`config.mk`:
```
export PLATFORM = asap7
export DESIGN_NAME = mem_port_arbiter_flat
export DESIGN_NICKNAME = d
export VERILOG_FILES = /design/src/rtl/mem_port_arbiter_if.sv /design/src/rtl/mem_port_arbiter.sv /design/src/flat_wrapper.sv
export SDC_FILE = /design/constraint.sdc
export NUM_CORES = 1
export LEC_CHECK = 0
export BUFFER_PORTS_ARGS = -buffer_cell BUFx2_ASAP7_75t_R
export CORE_MARGIN = 1
export CORE_UTILIZATION = 47
export CORNER = TC
export CTS_CLUSTER_SIZE = 20
export DETAILED_ROUTE_END_ITERATION = 12
export PLACE_DENSITY = 0.78
export SETUP_SLACK_MARGIN = 15.0
export SYNTH_ARGS = -nofsm -noshare
export SYNTH_HDL_FRONTEND = slang
export SYNTH_SLANG_ARGS = --single-unit
```
`constraint.sdc`:
```
# times in ps, capacitances in fF
create_clock -name clk -period 420 [get_ports clk]
set_input_delay 42 -clock clk [delete_from_list [all_inputs] [get_ports clk]]
set_output_delay 42 -clock clk [all_outputs]
set_load 0.5 [all_outputs]
```
`src/rtl/mem_port_arbiter_if.sv`:
```
// Request/grant/completion bus for the two-port memory arbiter plus its memory command port.
interface mem_port_arbiter_if #(
  parameter int unsigned ADDR_W = 32,
  parameter int unsigned DATA_W = 32
);
  logic              cpu_req;
  logic              cpu_we;
  logic [ADDR_W-1:0] cpu_addr;
  logic [DATA_W-1:0] cpu_wdata;
  logic              cpu_gnt;
  logic              cpu_done;
  logic [DATA_W-1:0] cpu_rdata;

  logic              dma_req;
  logic              dma_we;
  logic [ADDR_W-1:0] dma_addr;
  logic [DATA_W-1:0] dma_wdata;
  logic              dma_gnt;
  logic              dma_done;
  logic [DATA_W-1:0] dma_rdata;

  logic              mem_en;
  logic              mem_we;
  logic [ADDR_W-1:0] mem_addr;
  logic [DATA_W-1:0] mem_wdata;
  logic [DATA_W-1:0] mem_rdata;

  modport slave (
    input  cpu_req, cpu_we, cpu_addr, cpu_wdata,
    input  dma_req, dma_we, dma_addr, dma_wdata,
    input  mem_rdata,
    output cpu_gnt, cpu_done, cpu_rdata,
    output dma_gnt, dma_done, dma_rdata,
    output mem_en, mem_we, mem_addr, mem_wdata
  );

  modport master (
    output cpu_req, cpu_we, cpu_addr, cpu_wdata,
    output dma_req, dma_we, dma_addr, dma_wdata,
    output mem_rdata,
    input  cpu_gnt, cpu_done, cpu_rdata,
    input  dma_gnt, dma_done, dma_rdata,
    input  mem_en, mem_we, mem_addr, mem_wdata
  );
endinterface

```
`src/rtl/mem_port_arbiter.sv`:
```
// CPU/DMA single-port memory arbiter: IDLE -> ISSUE -> WAIT(MEM_LAT) -> DONE, CPU priority.
// Define MEM_ARB_STARVE_GUARD_EN to let DMA win after STARVE_MAX CPU grants while it waits.
module mem_port_arbiter #(
  parameter int unsigned ADDR_W     = 32,
  parameter int unsigned DATA_W     = 32,
  parameter int unsigned MEM_LAT    = 2,
  parameter int unsigned STARVE_MAX = 8
) (
  input  logic                clk,
  input  logic                reset,
  mem_port_arbiter_if.slave   bus,
  output logic                busy
);

  typedef enum logic [1:0] {IDLE, ISSUE, WAIT, DONE} state_t;
  typedef enum logic {OWN_CPU, OWN_DMA} owner_t;

  state_t            state;
  owner_t            owner;
  logic [3:0]        wait_cnt;
  logic              lat_we;

  logic              any_req;
  logic              dma_wins;
  logic              win_we;
  logic [ADDR_W-1:0] win_addr;
  logic [DATA_W-1:0] win_wdata;

`ifdef MEM_ARB_STARVE_GUARD_EN
  logic [7:0] starve_cnt;
  logic       starved;
  assign starved = (starve_cnt == 8'(STARVE_MAX));
`else
  logic starve_max_unused;
  assign starve_max_unused = ^32'(STARVE_MAX);
`endif

  always_comb begin
    any_req = bus.cpu_req | bus.dma_req;
`ifdef MEM_ARB_STARVE_GUARD_EN
    dma_wins = bus.dma_req & (~bus.cpu_req | starved);
`else
    dma_wins = bus.dma_req & ~bus.cpu_req;
`endif
    win_we    = dma_wins ? bus.dma_we    : bus.cpu_we;
    win_addr  = dma_wins ? bus.dma_addr  : bus.cpu_addr;
    win_wdata = dma_wins ? bus.dma_wdata : bus.cpu_wdata;
  end

  assign busy = (state != IDLE);

  // mem_addr/mem_wdata double as the latched request fields, so they naturally hold after ISSUE.
  always_ff @(posedge clk or posedge reset) begin
    if (reset) begin
      state         <= IDLE;
      owner         <= OWN_CPU;
      wait_cnt      <= '0;
      lat_we        <= 1'b0;
      bus.cpu_gnt   <= 1'b0;
      bus.cpu_done  <= 1'b0;
      bus.cpu_rdata <= '0;
      bus.dma_gnt   <= 1'b0;
      bus.dma_done  <= 1'b0;
      bus.dma_rdata <= '0;
      bus.mem_en    <= 1'b0;
      bus.mem_we    <= 1'b0;
      bus.mem_addr  <= '0;
      bus.mem_wdata <= '0;
`ifdef MEM_ARB_STARVE_GUARD_EN
      starve_cnt    <= '0;
`endif
    end else begin
      case (state)
        IDLE: begin
          if (any_req) begin
            state         <= ISSUE;
            owner         <= dma_wins ? OWN_DMA : OWN_CPU;
            lat_we        <= win_we;
            bus.mem_en    <= 1'b1;
            bus.mem_we    <= win_we;
            bus.mem_addr  <= win_addr;
            bus.mem_wdata <= win_wdata;
            bus.cpu_gnt   <= ~dma_wins;
            bus.dma_gnt   <= dma_wins;
          end
`ifdef MEM_ARB_STARVE_GUARD_EN
          // dma_req high without a DMA win implies a CPU grant this edge.
          if (!bus.dma_req || dma_wins) starve_cnt <= '0;
          else                          starve_cnt <= starve_cnt + 8'd1;
`endif
        end
        ISSUE: begin
          bus.mem_en  <= 1'b0;
          bus.mem_we  <= 1'b0;
          bus.cpu_gnt <= 1'b0;
          bus.dma_gnt <= 1'b0;
          wait_cnt    <= 4'(MEM_LAT);
          state       <= WAIT;
        end
        WAIT: begin
          if (wait_cnt == 4'd1) begin
            wait_cnt <= '0;
            state    <= DONE;
            if (!lat_we) begin
              if (owner == OWN_DMA) bus.dma_rdata <= bus.mem_rdata;
              else                  bus.cpu_rdata <= bus.mem_rdata;
            end
            bus.cpu_done <= (owner == OWN_CPU);
            bus.dma_done <= (owner == OWN_DMA);
          end else begin
            wait_cnt <= wait_cnt - 4'd1;
          end
        end
        DONE: begin
          bus.cpu_done <= 1'b0;
          bus.dma_done <= 1'b0;
          state        <= IDLE;
        end
        default: state <= IDLE;
      endcase
    end
  end

endmodule

```
`src/flat_wrapper.sv`:
```
// flat-port wrapper written by rule: the top's interface ports become plain ports
module mem_port_arbiter_flat 
#(
  parameter int unsigned ADDR_W     = 32,
  parameter int unsigned DATA_W     = 32,
  parameter int unsigned MEM_LAT    = 2,
  parameter int unsigned STARVE_MAX = 8
)
  (clk, reset, busy, bus_cpu_req, bus_cpu_we, bus_cpu_addr, bus_cpu_wdata, bus_dma_req, bus_dma_we, bus_dma_addr, bus_dma_wdata, bus_mem_rdata, bus_cpu_gnt, bus_cpu_done, bus_cpu_rdata, bus_dma_gnt, bus_dma_done, bus_dma_rdata, bus_mem_en, bus_mem_we, bus_mem_addr, bus_mem_wdata);
  mem_port_arbiter_if #(.ADDR_W(ADDR_W), .DATA_W(DATA_W)) bus_i ();
  input  logic clk;
  input  logic reset;
  output logic busy;
  input wire logic [$bits(bus_i.cpu_req)-1:0] bus_cpu_req;
  input wire logic [$bits(bus_i.cpu_we)-1:0] bus_cpu_we;
  input wire logic [$bits(bus_i.cpu_addr)-1:0] bus_cpu_addr;
  input wire logic [$bits(bus_i.cpu_wdata)-1:0] bus_cpu_wdata;
  input wire logic [$bits(bus_i.dma_req)-1:0] bus_dma_req;
  input wire logic [$bits(bus_i.dma_we)-1:0] bus_dma_we;
  input wire logic [$bits(bus_i.dma_addr)-1:0] bus_dma_addr;
  input wire logic [$bits(bus_i.dma_wdata)-1:0] bus_dma_wdata;
  input wire logic [$bits(bus_i.mem_rdata)-1:0] bus_mem_rdata;
  output wire logic [$bits(bus_i.cpu_gnt)-1:0] bus_cpu_gnt;
  output wire logic [$bits(bus_i.cpu_done)-1:0] bus_cpu_done;
  output wire logic [$bits(bus_i.cpu_rdata)-1:0] bus_cpu_rdata;
  output wire logic [$bits(bus_i.dma_gnt)-1:0] bus_dma_gnt;
  output wire logic [$bits(bus_i.dma_done)-1:0] bus_dma_done;
  output wire logic [$bits(bus_i.dma_rdata)-1:0] bus_dma_rdata;
  output wire logic [$bits(bus_i.mem_en)-1:0] bus_mem_en;
  output wire logic [$bits(bus_i.mem_we)-1:0] bus_mem_we;
  output wire logic [$bits(bus_i.mem_addr)-1:0] bus_mem_addr;
  output wire logic [$bits(bus_i.mem_wdata)-1:0] bus_mem_wdata;
  assign bus_i.cpu_req = bus_cpu_req;
  assign bus_i.cpu_we = bus_cpu_we;
  assign bus_i.cpu_addr = bus_cpu_addr;
  assign bus_i.cpu_wdata = bus_cpu_wdata;
  assign bus_i.dma_req = bus_dma_req;
  assign bus_i.dma_we = bus_dma_we;
  assign bus_i.dma_addr = bus_dma_addr;
  assign bus_i.dma_wdata = bus_dma_wdata;
  assign bus_i.mem_rdata = bus_mem_rdata;
  assign bus_cpu_gnt = bus_i.cpu_gnt;
  assign bus_cpu_done = bus_i.cpu_done;
  assign bus_cpu_rdata = bus_i.cpu_rdata;
  assign bus_dma_gnt = bus_i.dma_gnt;
  assign bus_dma_done = bus_i.dma_done;
  assign bus_dma_rdata = bus_i.dma_rdata;
  assign bus_mem_en = bus_i.mem_en;
  assign bus_mem_we = bus_i.mem_we;
  assign bus_mem_addr = bus_i.mem_addr;
  assign bus_mem_wdata = bus_i.mem_wdata;
  mem_port_arbiter #(.ADDR_W(ADDR_W), .DATA_W(DATA_W), .MEM_LAT(MEM_LAT), .STARVE_MAX(STARVE_MAX)) u_core (.clk(clk), .reset(reset), .bus(bus_i), .busy(busy));
endmodule
```
# Word-level counts from Yosys, hierarchy flattened
# Index checks and enable logic that the tools add are counted.
# word_totals
wordCells	59
regBits	142
out_inout_bits	135
in_bits	166
# classes
muxes	21
n_bitwise	6
reduce_logical	11
add_sub_neg	1
n_eq_ne	6
# ops
cell	count
$mux W32	2
$pmux W1 S2	6
$mux W1	8
$pmux W2 S4	1
$pmux W4 S2	1
$reduce_and A2 Y1	4
$reduce_and A4 Y1	2
$reduce_bool A2 Y1	4
$eq A2 B2 Y1 const B	2
$eq A4 B1 Y1 const B	1
$mux W2	2
$mux W4	1
$ne A2 B1 Y1 const B	2
$not A1 Y1	4
$sub A4 B1 Y4 const B	1
$eq A2 B1 Y1 const B	1
$logic_not A2 Y1	1
$and A1 B1 Y1	1
$or A1 B1 Y1	1

# Logic depth before layout (Yosys ltp)
# Gate-level depths: netlist of run 1.
# depth
word_depth	5
depth_mapped	7
depth_no_buf	4

# Worst setup path before layout of run 1
# No wires, ideal clock.
# synth_timing
path_type	register -> register
startpoint	register u_core.wait_cnt[0]
endpoint	register u_core.bus.dma_rdata[0] (netlist name)
slack_ps	167.4
arrival_time_ps	228.5
stages_incl_launch_ff	6
setup_ps	24.1
synth_period_minus_slack_ps	252.6
path_buffers	1
required_ps	395.9
path_cell_list	DFFASRHQNx1 > INVx1 > AND5x2 > NAND3x1 > BUFx3 > AOI21x1
# synth_via
elab_chain_len	2
# synth_rtl
element	line_no	rtl
start, declared	mem_port_arbiter.sv:20	logic [3:0] wait_cnt;
start signal, assigned	mem_port_arbiter.sv:97	wait_cnt <= 4'(MEM_LAT);
start signal, assigned	mem_port_arbiter.sv:111	wait_cnt <= wait_cnt - 4'd1;
$eq A4 B1 Y1	mem_port_arbiter.sv:101	if (wait_cnt == 4'd1) begin
$reduce_and A4 Y1 (no source line)	n/a	
# Every way passes these cells.
# A chain may end at the register's enable or synchronous reset.

# Worst setup path in the final report of run 1
# layout_timing
startpoint	register u_core.state[1]
endpoint	register u_core.bus.dma_rdata[13] (netlist name)
# layout_via
elab_chain_len	2
# layout_rtl
element	line_no	rtl
start, declared	mem_port_arbiter.sv:18	state_t state;
start signal, assigned	mem_port_arbiter.sv:55	state <= IDLE;
start signal, assigned	mem_port_arbiter.sv:76	state <= ISSUE;
start signal, assigned	mem_port_arbiter.sv:98	state <= WAIT;
$eq A2 B2 Y1	mem_port_arbiter.sv:73	case (state)
$reduce_and A4 Y1 (no source line)	n/a	
# Every way passes these cells.

==> results.md, run 1 <==
- XOR/XNOR Fraction of Synth Area: 0.00293
- Critical Path RT: 482 ps
- Status: finished, final reports clean
- P_int: 1.36 mW
- Sw Ratio: 0.345
- Post-CTS setup buffers: 0
- Clk slew on worst S/H paths: 15 ps
- Fin. max-slew vios: 0
- M3 routed WL: 1.22 mm
- Synthesized area per cell: 0.135 sq um
- H-tree depth: 4
- Hold violation count in the final report: 0
- DRT Pass-1 Iters: 4
- Post-DP HPWL: 1.99 mm
- Fin crit period: 338 ps
- GRT Overall Usage: 0.108
- Setup_tns: 0 ps
- Layout Skew: 5.63 ps
- Layout area overhead: 33.4%
- Clk pwr share: 0.191
- Vias in the first global route: 8,389
- Syn Inst Count: 812
- Commonest cells in the synthesized netlist: INVx1 (178), DFFASRHQNx1 (142), AO21x1 (74)
- Sequential Power Share: 0.404
- First-pass GRT wire length: 4.20 mm
- 1st-iter DRT viols: 253
- Yosys reg bits: 142
- Synth Flop Type: DFFASRHQNx1
- Final Cell Area: 146 sq um
- Post-synthesis sequential area ratio: 0.492
- Cell taking the most area after synthesis: DFFASRHQNx1
- Startpoint types: flop
- Psw: 714 uW
- DRC violation count after routing: 0
- DR vias/cell: 6.43
- Buffers added on ports: 300
- Fillers: 1,224
- Maximum fanout along the worst path: 23
- Clock sink total: 142
- CTS tree: done
- TritonCTS buffer count: 17
- Crit path kind: reg2reg
- Yosys cell types: 27
- Synthesized cell area: 109 sq um
- Largest family of logic cells by synthesized area: compound AO/OA/AOI/OAI gates
- Die Ht: 17.3 microns
- Arrival time worst endpoint: 400 ps
- Combined area of the multi-input logic cells: 41.9 sq um
- Share of the synthesized area in the top cell type: 0.492
- Slew Limit Headroom: 0.367
- Clock Tree Buf Depth: 2
- Die area: 298 sq um
- Period utilization: 0.804
- Row Count: 56
- Latest clock arrival within the worst-skew pair: 84 ps
- Worst-Margin Slew: 203 ps
- Antenna Cells: 0
- CTS Hold Buffers Added: 39
- Fmax: 2960 MHz
- Worst flop-to-flop path startpoint: u_core.state[1]
- Die width: 17.3 microns
- Simple-gate share of the synthesized area: 0.181
- Compound-cell area share of the yosys netlist: 0.199
- Async set-reset flop share out of synthesis: 1.00
- CP startpoint: u_core.state[1]
- Storage cell area: 53.8 sq um
- Post-synthesis adder-cell area fraction: 0
- WL M2: 894 microns
- Peak supply drop: 0.00447 V
- Unrepaired setup endpoints after global routing: no
- Crit. End Element: flop
- Share of cells above drive strength 1: 0.372
- Initial Utilization: 0.475
- Largest net degree at the start of global routing: 78
- NumNets Final: 1,444
- Synth warn: 1
- I/O pin count: 301
- Comb power frac: 0.405
- Routed Antenna Nets: 0
- Leak pwr: 107 nW
- Placed Area: 137 sq um
- PD cells: 14,200 nW/um^2
- Min-delay src: bus_cpu_addr[2]
- Clock Tree Root: BUFx4
- M4 routed WL: 384 microns
- Most frequent cell after synthesis: INVx1
- Hold Crit Class: in2reg
- Vias: 9,019
- Core footprint: 230 sq um
- Total global routing overflow: 0
- Routability cong.: 0.579
- WL final: 2.66 mm
- Max-Cap Viols: 0
- WL/cell: 1.90 microns
- Top cells by area, synth: DFFASRHQNx1 (49%), INVx1 (7.1%), AOI21x1 (6.9%)
- Setup violators final: 0
- Cts repair resizes: 0
-- path summary, 6_finish.rpt --
kind	cells after the start	slack, ps	endpoint
max in group asynchronous	4	289	u_core.bus.dma_gnt
hold reg to reg	1	58	u_core.bus.cpu_rdata[22]
min in group asynchronous	3	4	u_core.bus.mem_wdata[21]
setup reg to reg	5	82	u_core.bus.dma_rdata[13]
hold / removal	3	4	u_core.bus.mem_addr[2]
setup / recovery	5	82	u_core.bus.dma_rdata[13]
-- cell type report --
class                      count  area share
tap                          112      0.0224
clock inverter                 9     0.00589
tie                          142      0.0425
sequential                   142       0.369
timing repair buffer         371       0.189
multi-input combinational    425       0.287
inverter                     179      0.0545
clock buffer                  23      0.0305
-- cells in the final DEF (no fill, tap or decap), types with 3 or more instances in the layout --
cell / n
BUFx2: 356
INVx1: 176
AND4x1: 65
NOR2x1: 3
AO32x1: 4
BUFx6f: 3
OA21x2: 65
NAND2x1: 66
AND3x1: 67
BUFx3: 12
BUFx10: 22
DFFASRHQNx1: 142
AO21x1: 74
TIEHIx1: 142
AOI21x1: 65
INVx4: 5
INVx6: 3
-- sequential cells by signal, indices dropped and copies added (netlist names) --
| name | flops |
|---|---|
| u_core.bus.cpu_done | 1 |
| u_core.bus.mem_en | 1 |
| u_core.bus.mem_we | 1 |
| u_core.bus.mem_addr | 32 |
| u_core.bus.dma_rdata | 32 |
| u_core.bus.mem_wdata | 32 |
| u_core.bus.dma_done | 1 |
| u_core.wait_cnt | 4 |
| u_core.bus.cpu_gnt | 1 |
| u_core.state | 2 |
| u_core.bus.cpu_rdata | 32 |
| u_core.bus.dma_gnt | 1 |
| u_core.owner | 1 |
| u_core.lat_we | 1 |
-- worst max-delay path: stages (launching register included) --
cell	delay, ps
DFFASRHQNx1	97
INVx6	26
AND5x2	66
NAND3x1	50
BUFx6f	48
AOI21x1	18
-- kinds of logic (layout without fill, tap and decap cells) --
kind of cell	count (synthesis)	after routing
and+or+nand+nor	211	211
xor gates and xnor gates	2	2
buffers and inverters	244	582
AOI/OAI and AO/OA	212	212
DFF	142	142
other	1	142
-- power by group through the flow --
stage | Combinational [mW] | Clock, mW | Sequential (mW)
2_1_floorplan | 0.595 | 0 | 0.819
3_3_place_gp | 0.825 | 0 | 0.842
3_5_place_dp | 0.835 | 0 | 0.845
4_1_cts | 0.842 | 0.400 | 0.837
5_1_grt | 0.884 | 0.415 | 0.849
6_report | 0.838 | 0.396 | 0.837
-- routing by layer --
| metal | vias to the layer above | GRT usage | share of wire |
|---|---|---|---|
| M3 | 727 | 0.199 | 0.46 |
| M7 | - | 0 | 0 |
| M1 | 3420 | - | - |
| M5 | 0 | 0.0427 | 0.061 |
| M2 | 4686 | 0.241 | 0.34 |
| M4 | 186 | 0.0521 | 0.14 |
| M6 | 0 | 0 | 0 |
-- per-stage QoR --
step	power (mW)	hold slack, ps	cells	worst slack [ps]	utilization
after global placement	1.67	57.3	1316	93.3	0.594
after CTS	2.08	0.268	1387	88.9	0.629
after global routing	2.15	0.250	1403	74.4	0.634
after detailed placement	1.68	58.4	1316	86.2	0.594
after floorplan	1.41	53.0	953	167	-
final	2.07	4.21	1403	82.3	0.634
Power figures use the tool's default switching activity.
==> run 2, diff against run 1 <==
- clock period: 420 -> 280 ps (I/O delays scaled with it)
==> run 2 against run 1 <==
  * Worst hold slack got worse by 1.8 ps
  * Die area did not move
  * Final area rose by 7.3%
  * Sequential cell count did not move
  * Clock-buffer cell count fell by 5
  * Clock power rose by 40%
  * First-iteration DRC count fell by 5.5%
  * Sequential power rose by 49%
  * Total power rose by 54%
  * Wire length rose by 7.9%
  * Worst setup slack got worse by 71 ps
==> results.md, run 2 (synthesis gave the netlist of run 1 again) <==
- Status: finished, final reports clean
- Startpoint types: flop
- First-pass GRT wire length: 4.52 mm (+7.7%)
- Vias in the first global route: 9,130 (+8.8%)
- Post-DP HPWL: 2.04 mm (+2.2%)
- Die Ht: 17.3 microns (unchanged)
- Setup violators final: 0 (unchanged)
- NumNets Final: 1,573 (+8.9%)
- Row Count: 56 (unchanged)
- CP startpoint: u_core.state[0]
- 1st-iter DRT viols: 239 (-5.5%)
- CTS tree: done
- DR vias/cell: 6.29 (-2.2%)
- GRT Overall Usage: 0.116 (+0.00818)
- Peak supply drop: 0.00692 V (+55%)
- Crit. End Element: flop
- Storage cell area: 53.8 sq um (unchanged)
- Buffers added on ports: 300 (unchanged)
- Crit path kind: reg2reg
- R2r worst-path depth: 6 (+1)
- R2r endpoint: u_core.bus.mem_wdata[15]
- Leak pwr: 118 nW (+11%)
- Routed Antenna Nets: 0 (unchanged)
- Largest net degree at the start of global routing: 71 (-9.0%)
- Routability cong.: 0.575 (-0.67%)
- Arrival time worst endpoint: 332 ps (-67 ps)
- Fmax: 3730 MHz (+26%)
- Vias: 9,634 (+6.8%)
- Commonest non-fill, non-tap cell in the layout: BUFx2
- WL/cell: 1.87 microns (-1.2%)
- Fin. max-slew vios: 0 (unchanged)
- Die width: 17.3 microns (unchanged)
- Max-Cap Viols: 0 (unchanged)
- Clock sink total: 142 (unchanged)
- Layout area overhead: 43.2%
- PD cells: 20,300 nW/um^2 (+43%)
- Maximum fanout along the worst path: 29 (+26%)
- Share of cells above drive strength 1: 0.432 (+0.0599)
- Unrepaired setup endpoints after global routing: yes
- Worst-Margin Slew: 161 ps (-42.1 ps)
- DRT Pass-1 Iters: 4 (unchanged)
- Setup_tns: 0 ps (unchanged)
- WL final: 2.87 mm (+7.9%)
- Most frequent cells in the layout: BUFx2 (467), INVx1 (175), DFFASRHQNx1 (142), TIEHIx1 (142), AO21x1 (74)
- Crit path to: u_core.bus.mem_wdata[15]
- H-tree depth: 4 (unchanged)
- I/O pin count: 301 (unchanged)
- Latest clock arrival within the worst-skew pair: 83 ps (about the same)
- Reg2reg setup slack: 12 ps (-71 ps)
- Initial Utilization: 0.475 (unchanged)
- Slew Limit Headroom: 0.498 (+0.132)
- Critical Path RT: 344 ps (-138 ps)
- Worst flop-to-flop path startpoint: u_core.state[0]
- Combined area of the multi-input logic cells: 42.1 sq um (+0.49%)
- Total design power: 3.19 mW (+54%)
- WHS: 2.39 ps (-1.82 ps)
- Antenna Cells: 0 (unchanged)
- Period utilization: 0.958 (+0.154)
- Clock Tree Buf Depth: 2 (unchanged)
- Core footprint: 230 sq um (unchanged)
- Hold Crit Class: in2async
- Layout Skew: 4.93 ps (-0.699 ps)
- Cells after DPL: 1,328 (+0.91%)
- Clock Tree Root: BUFx4
- Hold violation count in the final report: 0 (unchanged)
- Fillers: 1,139 (-6.9%)
- DRC violation count after routing: 0 (unchanged)
- Fin crit period: 268 ps (-69.3 ps)
- Total global routing overflow: 0 (unchanged)
- Non-Filler Instances: 1,532 (+9.2%)
- Clk slew on worst S/H paths: 16 ps (about the same)
- Die area: 298 sq um (unchanged)
- TritonCTS buffer count: 17 (unchanged)
-- run 2: changes by cell type in the layout (fill, tap and decap cells not counted), sizes merged --
cell / before / now
BUF: 394 / 518
INV: 188 / 192
CKINVDC: 0 / 1
-- run 2: metal layers --
metal  global-route usage  routed length [microns]  part of all wire  vias up
M2                  0.243                      919              0.32     4993
M7                      0                        0                 0        -
M4                 0.0544                      394              0.14      186
M5                 0.0396                      149             0.052        0
M3                  0.234                     1410              0.49      778
M6                      0                        0                 0        0
M1                      -                        -                 -     3677
-- run 2: layout make-up --
type                    count  area share
clock buffers              18      0.0226
tie cells                 142      0.0396
well taps                 112      0.0208
inverters                 179      0.0509
flip-flops and latches    142       0.343
repair buffers            500       0.244
multi-input cells         425       0.269
clock inverters            14      0.0100
-- run 2: metrics by stage --
step                      setup slack (ps)  cell area [sq um]  utilization
after floorplan                       27.4                116            -
after global placement                29.2                139        0.602
after detailed placement              24.3                139        0.602
after CTS                             15.0                156        0.677
after global routing                  5.39                157        0.681
final                                 11.7                157        0.681
-- run 2: critical path, cell delays in order, from the launching register on --
cell and delay, ps:
DFFASRHQNx1 65, BUFx3 25, INVx1 12, OR3x2 47
BUFx12 37, NAND2x1 22, OA21x2 24
-- run 2: where the power goes --
| part | total, mW | switching (mW) | internal (mW) |
|---|---|---|---|
| clock | 0.555 | 0.266 | 0.289 |
| sequential | 1.25 | 0.218 | 1.03 |
| combinational | 1.38 | 0.639 | 0.743 |
-- run 2: how the worst min path moves through the flow --
| stage | from | end | slack, ps | cells after the start |
|---|---|---|---|---|
| 5_1_grt | reset | u_core.bus.mem_wdata[18] | 0.2 | 4 |
| 4_1_cts | bus_dma_wdata[25] | u_core.bus.mem_wdata[25] | 0.4 | 4 |
| 2_1_floorplan | bus_cpu_req | u_core.owner | 39 | 2 |
| 3_5_place_dp | u_core.bus.cpu_rdata[4] | u_core.bus.cpu_rdata[4] | 58 | 1 |
| 3_3_place_gp | u_core.bus.dma_rdata[15] | u_core.bus.dma_rdata[15] | 58 | 1 |
| 6_report | reset | u_core.bus.mem_wdata[18] | 2 | 4 |
-- run 2: what timing repair did --
| item | 4_1_cts | 5_1_grt |
|---|---|---|
| endpoints found under the setup margin | 1 | 50 |
| setup buffers | 4 | 0 |
| endpoints found under the hold margin | 182 | 5 |
| gates cloned | 0 | 1 |
| hold buffers | 162 | 5 |
| resized for setup | 1 | 8 |
==> run 3, diff against run 2 <==
- BUFFER_PORTS_ARGS: -buffer_cell BUFx2_ASAP7_75t_R -> -buffer_cell BUFx4_ASAP7_75t_R
==> run 3 against run 2 <==
  * Worst setup slack better by 5.4 ps
  * Total power is 5.5% higher
  * Utilization is 1.9 points higher
  * Global-route usage is 0.10 points higher
==> results.md, run 3 (synthesis gave the netlist of run 1 again) <==
- WL/cell: 1.96 microns (+4.4%)
- Startpoint types: flop
- Peak supply drop: 0.00951 V (+37%)
- Hold violation count in the final report: 0 (unchanged)
- Crit. End Element: output pin
- PD cells: 20,900 nW/um^2 (+2.7%)
- Status: finished, final reports clean
- CP Cell Sequence: BUFx3, AND2x4, INVx3, BUFx6f
- 1st-iter DRT viols: 235 (-1.7%)
- M2 usage in global routing: 0.253 (+0.00992)
- Slew Limit Headroom: 0.570 (+0.0712)
- Clk slew on worst S/H paths: 16 ps (about the same)
- P_int: 2.24 mW (+8.8%)
- Setup violators final: 0 (unchanged)
- Post-DP HPWL: 2.14 mm (+5.2%)
- Leak pwr: 130 nW (+10%)
- Commonest non-fill, non-tap cell in the layout: BUFx4
- Setup_tns: 0 ps (unchanged)
- Layout area overhead: 47.1%
- Crit path kind: reg2out
- Routed Antenna Nets: 0 (unchanged)
- First-pass GRT wire length: 4.53 mm (+0.11%)
- Hold Crit Class: in2reg
- Fmax: 3800 MHz (+2.1%)
- Worst-Margin Slew: 138 ps (-22.8 ps)
- WL final: 2.88 mm (+0.49%)
- Die Ht: 17.3 microns (unchanged)
- Largest net degree at the start of global routing: 64 (-9.9%)
- Layout Skew: 5.66 ps (+0.730 ps)
- I/O pin count: 301 (unchanged)
- Most frequent cells in the layout: BUFx4 (300), INVx1 (175), DFFASRHQNx1 (142), TIEHIx1 (142), BUFx2 (108)
- H-tree depth: 4 (unchanged)
- DR vias/cell: 6.37 (+1.3%)
- NumNets Final: 1,515 (-3.7%)
- Sw Ratio: 0.332 (-0.0205)
- TritonCTS buffer count: 17 (unchanged)
- CP max-delay cell: DFFASRHQNx1
- Clock Tree Buf Depth: 2 (unchanged)
- Critical Path RT: 252 ps (-92 ps)
- CP peak stage delay: 77 ps (+12 ps)
- Fin crit period: 263 ps (-5.40 ps)
- Maximum fanout along the worst path: 2 (-93%)
- Core footprint: 230 sq um (unchanged)
- Final core utilization: 0.699 (+0.0186)
- M4 usage: 0.0569 (+0.00247)
- Routability cong.: 0.581 (+1.0%)
- Unrepaired setup endpoints after global routing: yes
- CTS tree: done
- Psw: 1.12 mW (-0.63%)
- Delay-heaviest family, CP: flip-flops
- DRT Pass-1 Iters: 4 (unchanged)
- Total global routing overflow: 0 (unchanged)
- Period utilization: 0.939 (-0.0193)
- Row Count: 56 (unchanged)
- Vias: 9,387 (-2.6%)
- Die width: 17.3 microns (unchanged)
- Die area: 298 sq um (unchanged)
- CP bufs+invs: 3 (unchanged)
- Vias in the first global route: 8,963 (-1.8%)
- Clk pwr share: 0.173 (about the same)
- Fin. max-slew vios: 0 (unchanged)
- DRC violation count after routing: 0 (unchanged)
- Clock Tree Root: BUFx4
- Arrival time worst endpoint: 235 ps (-97 ps)
- Sequential Power Share: 0.371 (-0.021)
- Reg2reg setup slack: 25 ps (+13 ps)
- Initial Utilization: 0.475 (unchanged)
- Antenna Cells: 0 (unchanged)
- Busiest grt layer: M2
- Comb power frac: 0.456 (+0.022)
- Buffers added on ports: 300 (unchanged)
- Clock sink total: 142 (unchanged)
- Latest clock arrival within the worst-skew pair: 84 ps (about the same)
- M3 usage: 0.227 (-0.00710)
- Max-Cap Viols: 0 (unchanged)
- Share of cells above drive strength 1: 0.406 (-0.0257)
- GRT Overall Usage: 0.117 (+0.00102)
[run 3: changes by cell type in the layout (fill, tap and decap cells not counted), moves of 2 or more]
cell,before,now
INVx3,4,2
BUFx3,20,23
BUFx4,1,300
BUFx6f,8,12
BUFx2,467,108
[run 3: worst reg2reg max path: cells and delay by family (launching register included)]
family / cells / stage delay, ps
buffers and inverters: 2 / 79
flip-flops: 1 / 60
AND/OR/NAND/NOR: 2 / 97
AO/OA/AOI/OAI: 1 / 12
[run 3: per-layer routing]
metal  routed length, microns  vias to the layer above
M1                          -                     3562
M2                        967                     4946
M3                       1380                      688
M4                        376                      189
M5                        157                        2
M6                          0                        0
M7                          0                        -
[run 3: power groups by stage]
stage	clock, mW	combinational (mW)	sequential [mW]
6_report	0.581	1.53	1.25
5_1_grt	0.605	1.60	1.27
3_3_place_gp	0	1.48	1.26
4_1_cts	0.586	1.54	1.25
3_5_place_dp	0	1.50	1.26
2_1_floorplan	0	0.892	1.23
[run 3: worst paths after layout]
| check | startpoint | end | depth (start not counted) |
|---|---|---|---|
| max | u_core.state[1] | busy | 4 |
| min | bus_mem_rdata[29] | u_core.bus.cpu_rdata[29] | 4 |
| max reg2reg | u_core.state[0] | u_core.bus.cpu_rdata[0] | 5 |
| min reg2reg | u_core.bus.dma_rdata[31] | u_core.bus.dma_rdata[31] | 1 |
| max in group asynchronous | reset | u_core.bus.cpu_rdata[1] | 5 |
| min in group asynchronous | reset | u_core.bus.mem_wdata[19] | 4 |
[run 3: area by class of cell]
type                    count  area (sq um)
fillers                  1169          69.2
flip-flops and latches    142          53.8
repair buffers            442          42.2
multi-input cells         425          42.0
inverters                 179          7.99
tie cells                 142          6.21
clock buffers              20          3.92
well taps                 112          3.27
clock inverters            12          1.66
[run 3: through the flow]
step	std cells	hold WS [ps]	worst slack (ps)	area, sq um	total power, mW
6_report	1474	2.43	17.1	161	3.36
5_1_grt	1474	0.441	6.73	161	3.47
4_1_cts	1464	0.285	13.8	160	3.37
3_5_place_dp	1332	58.0	21.4	147	2.75
3_3_place_gp	1332	57.6	23.6	147	2.73
2_1_floorplan	953	39.0	27.4	116	2.12
[run 3: repair_timing]
item | CTS | global route
setup endpoints to repair | 2 | 1
cloned | 0 | 0
gates resized for setup | 6 | 0
hold buffers | 98 | 10
setup buffers | 2 | 0
endpoints found under the hold margin | 161 | 10
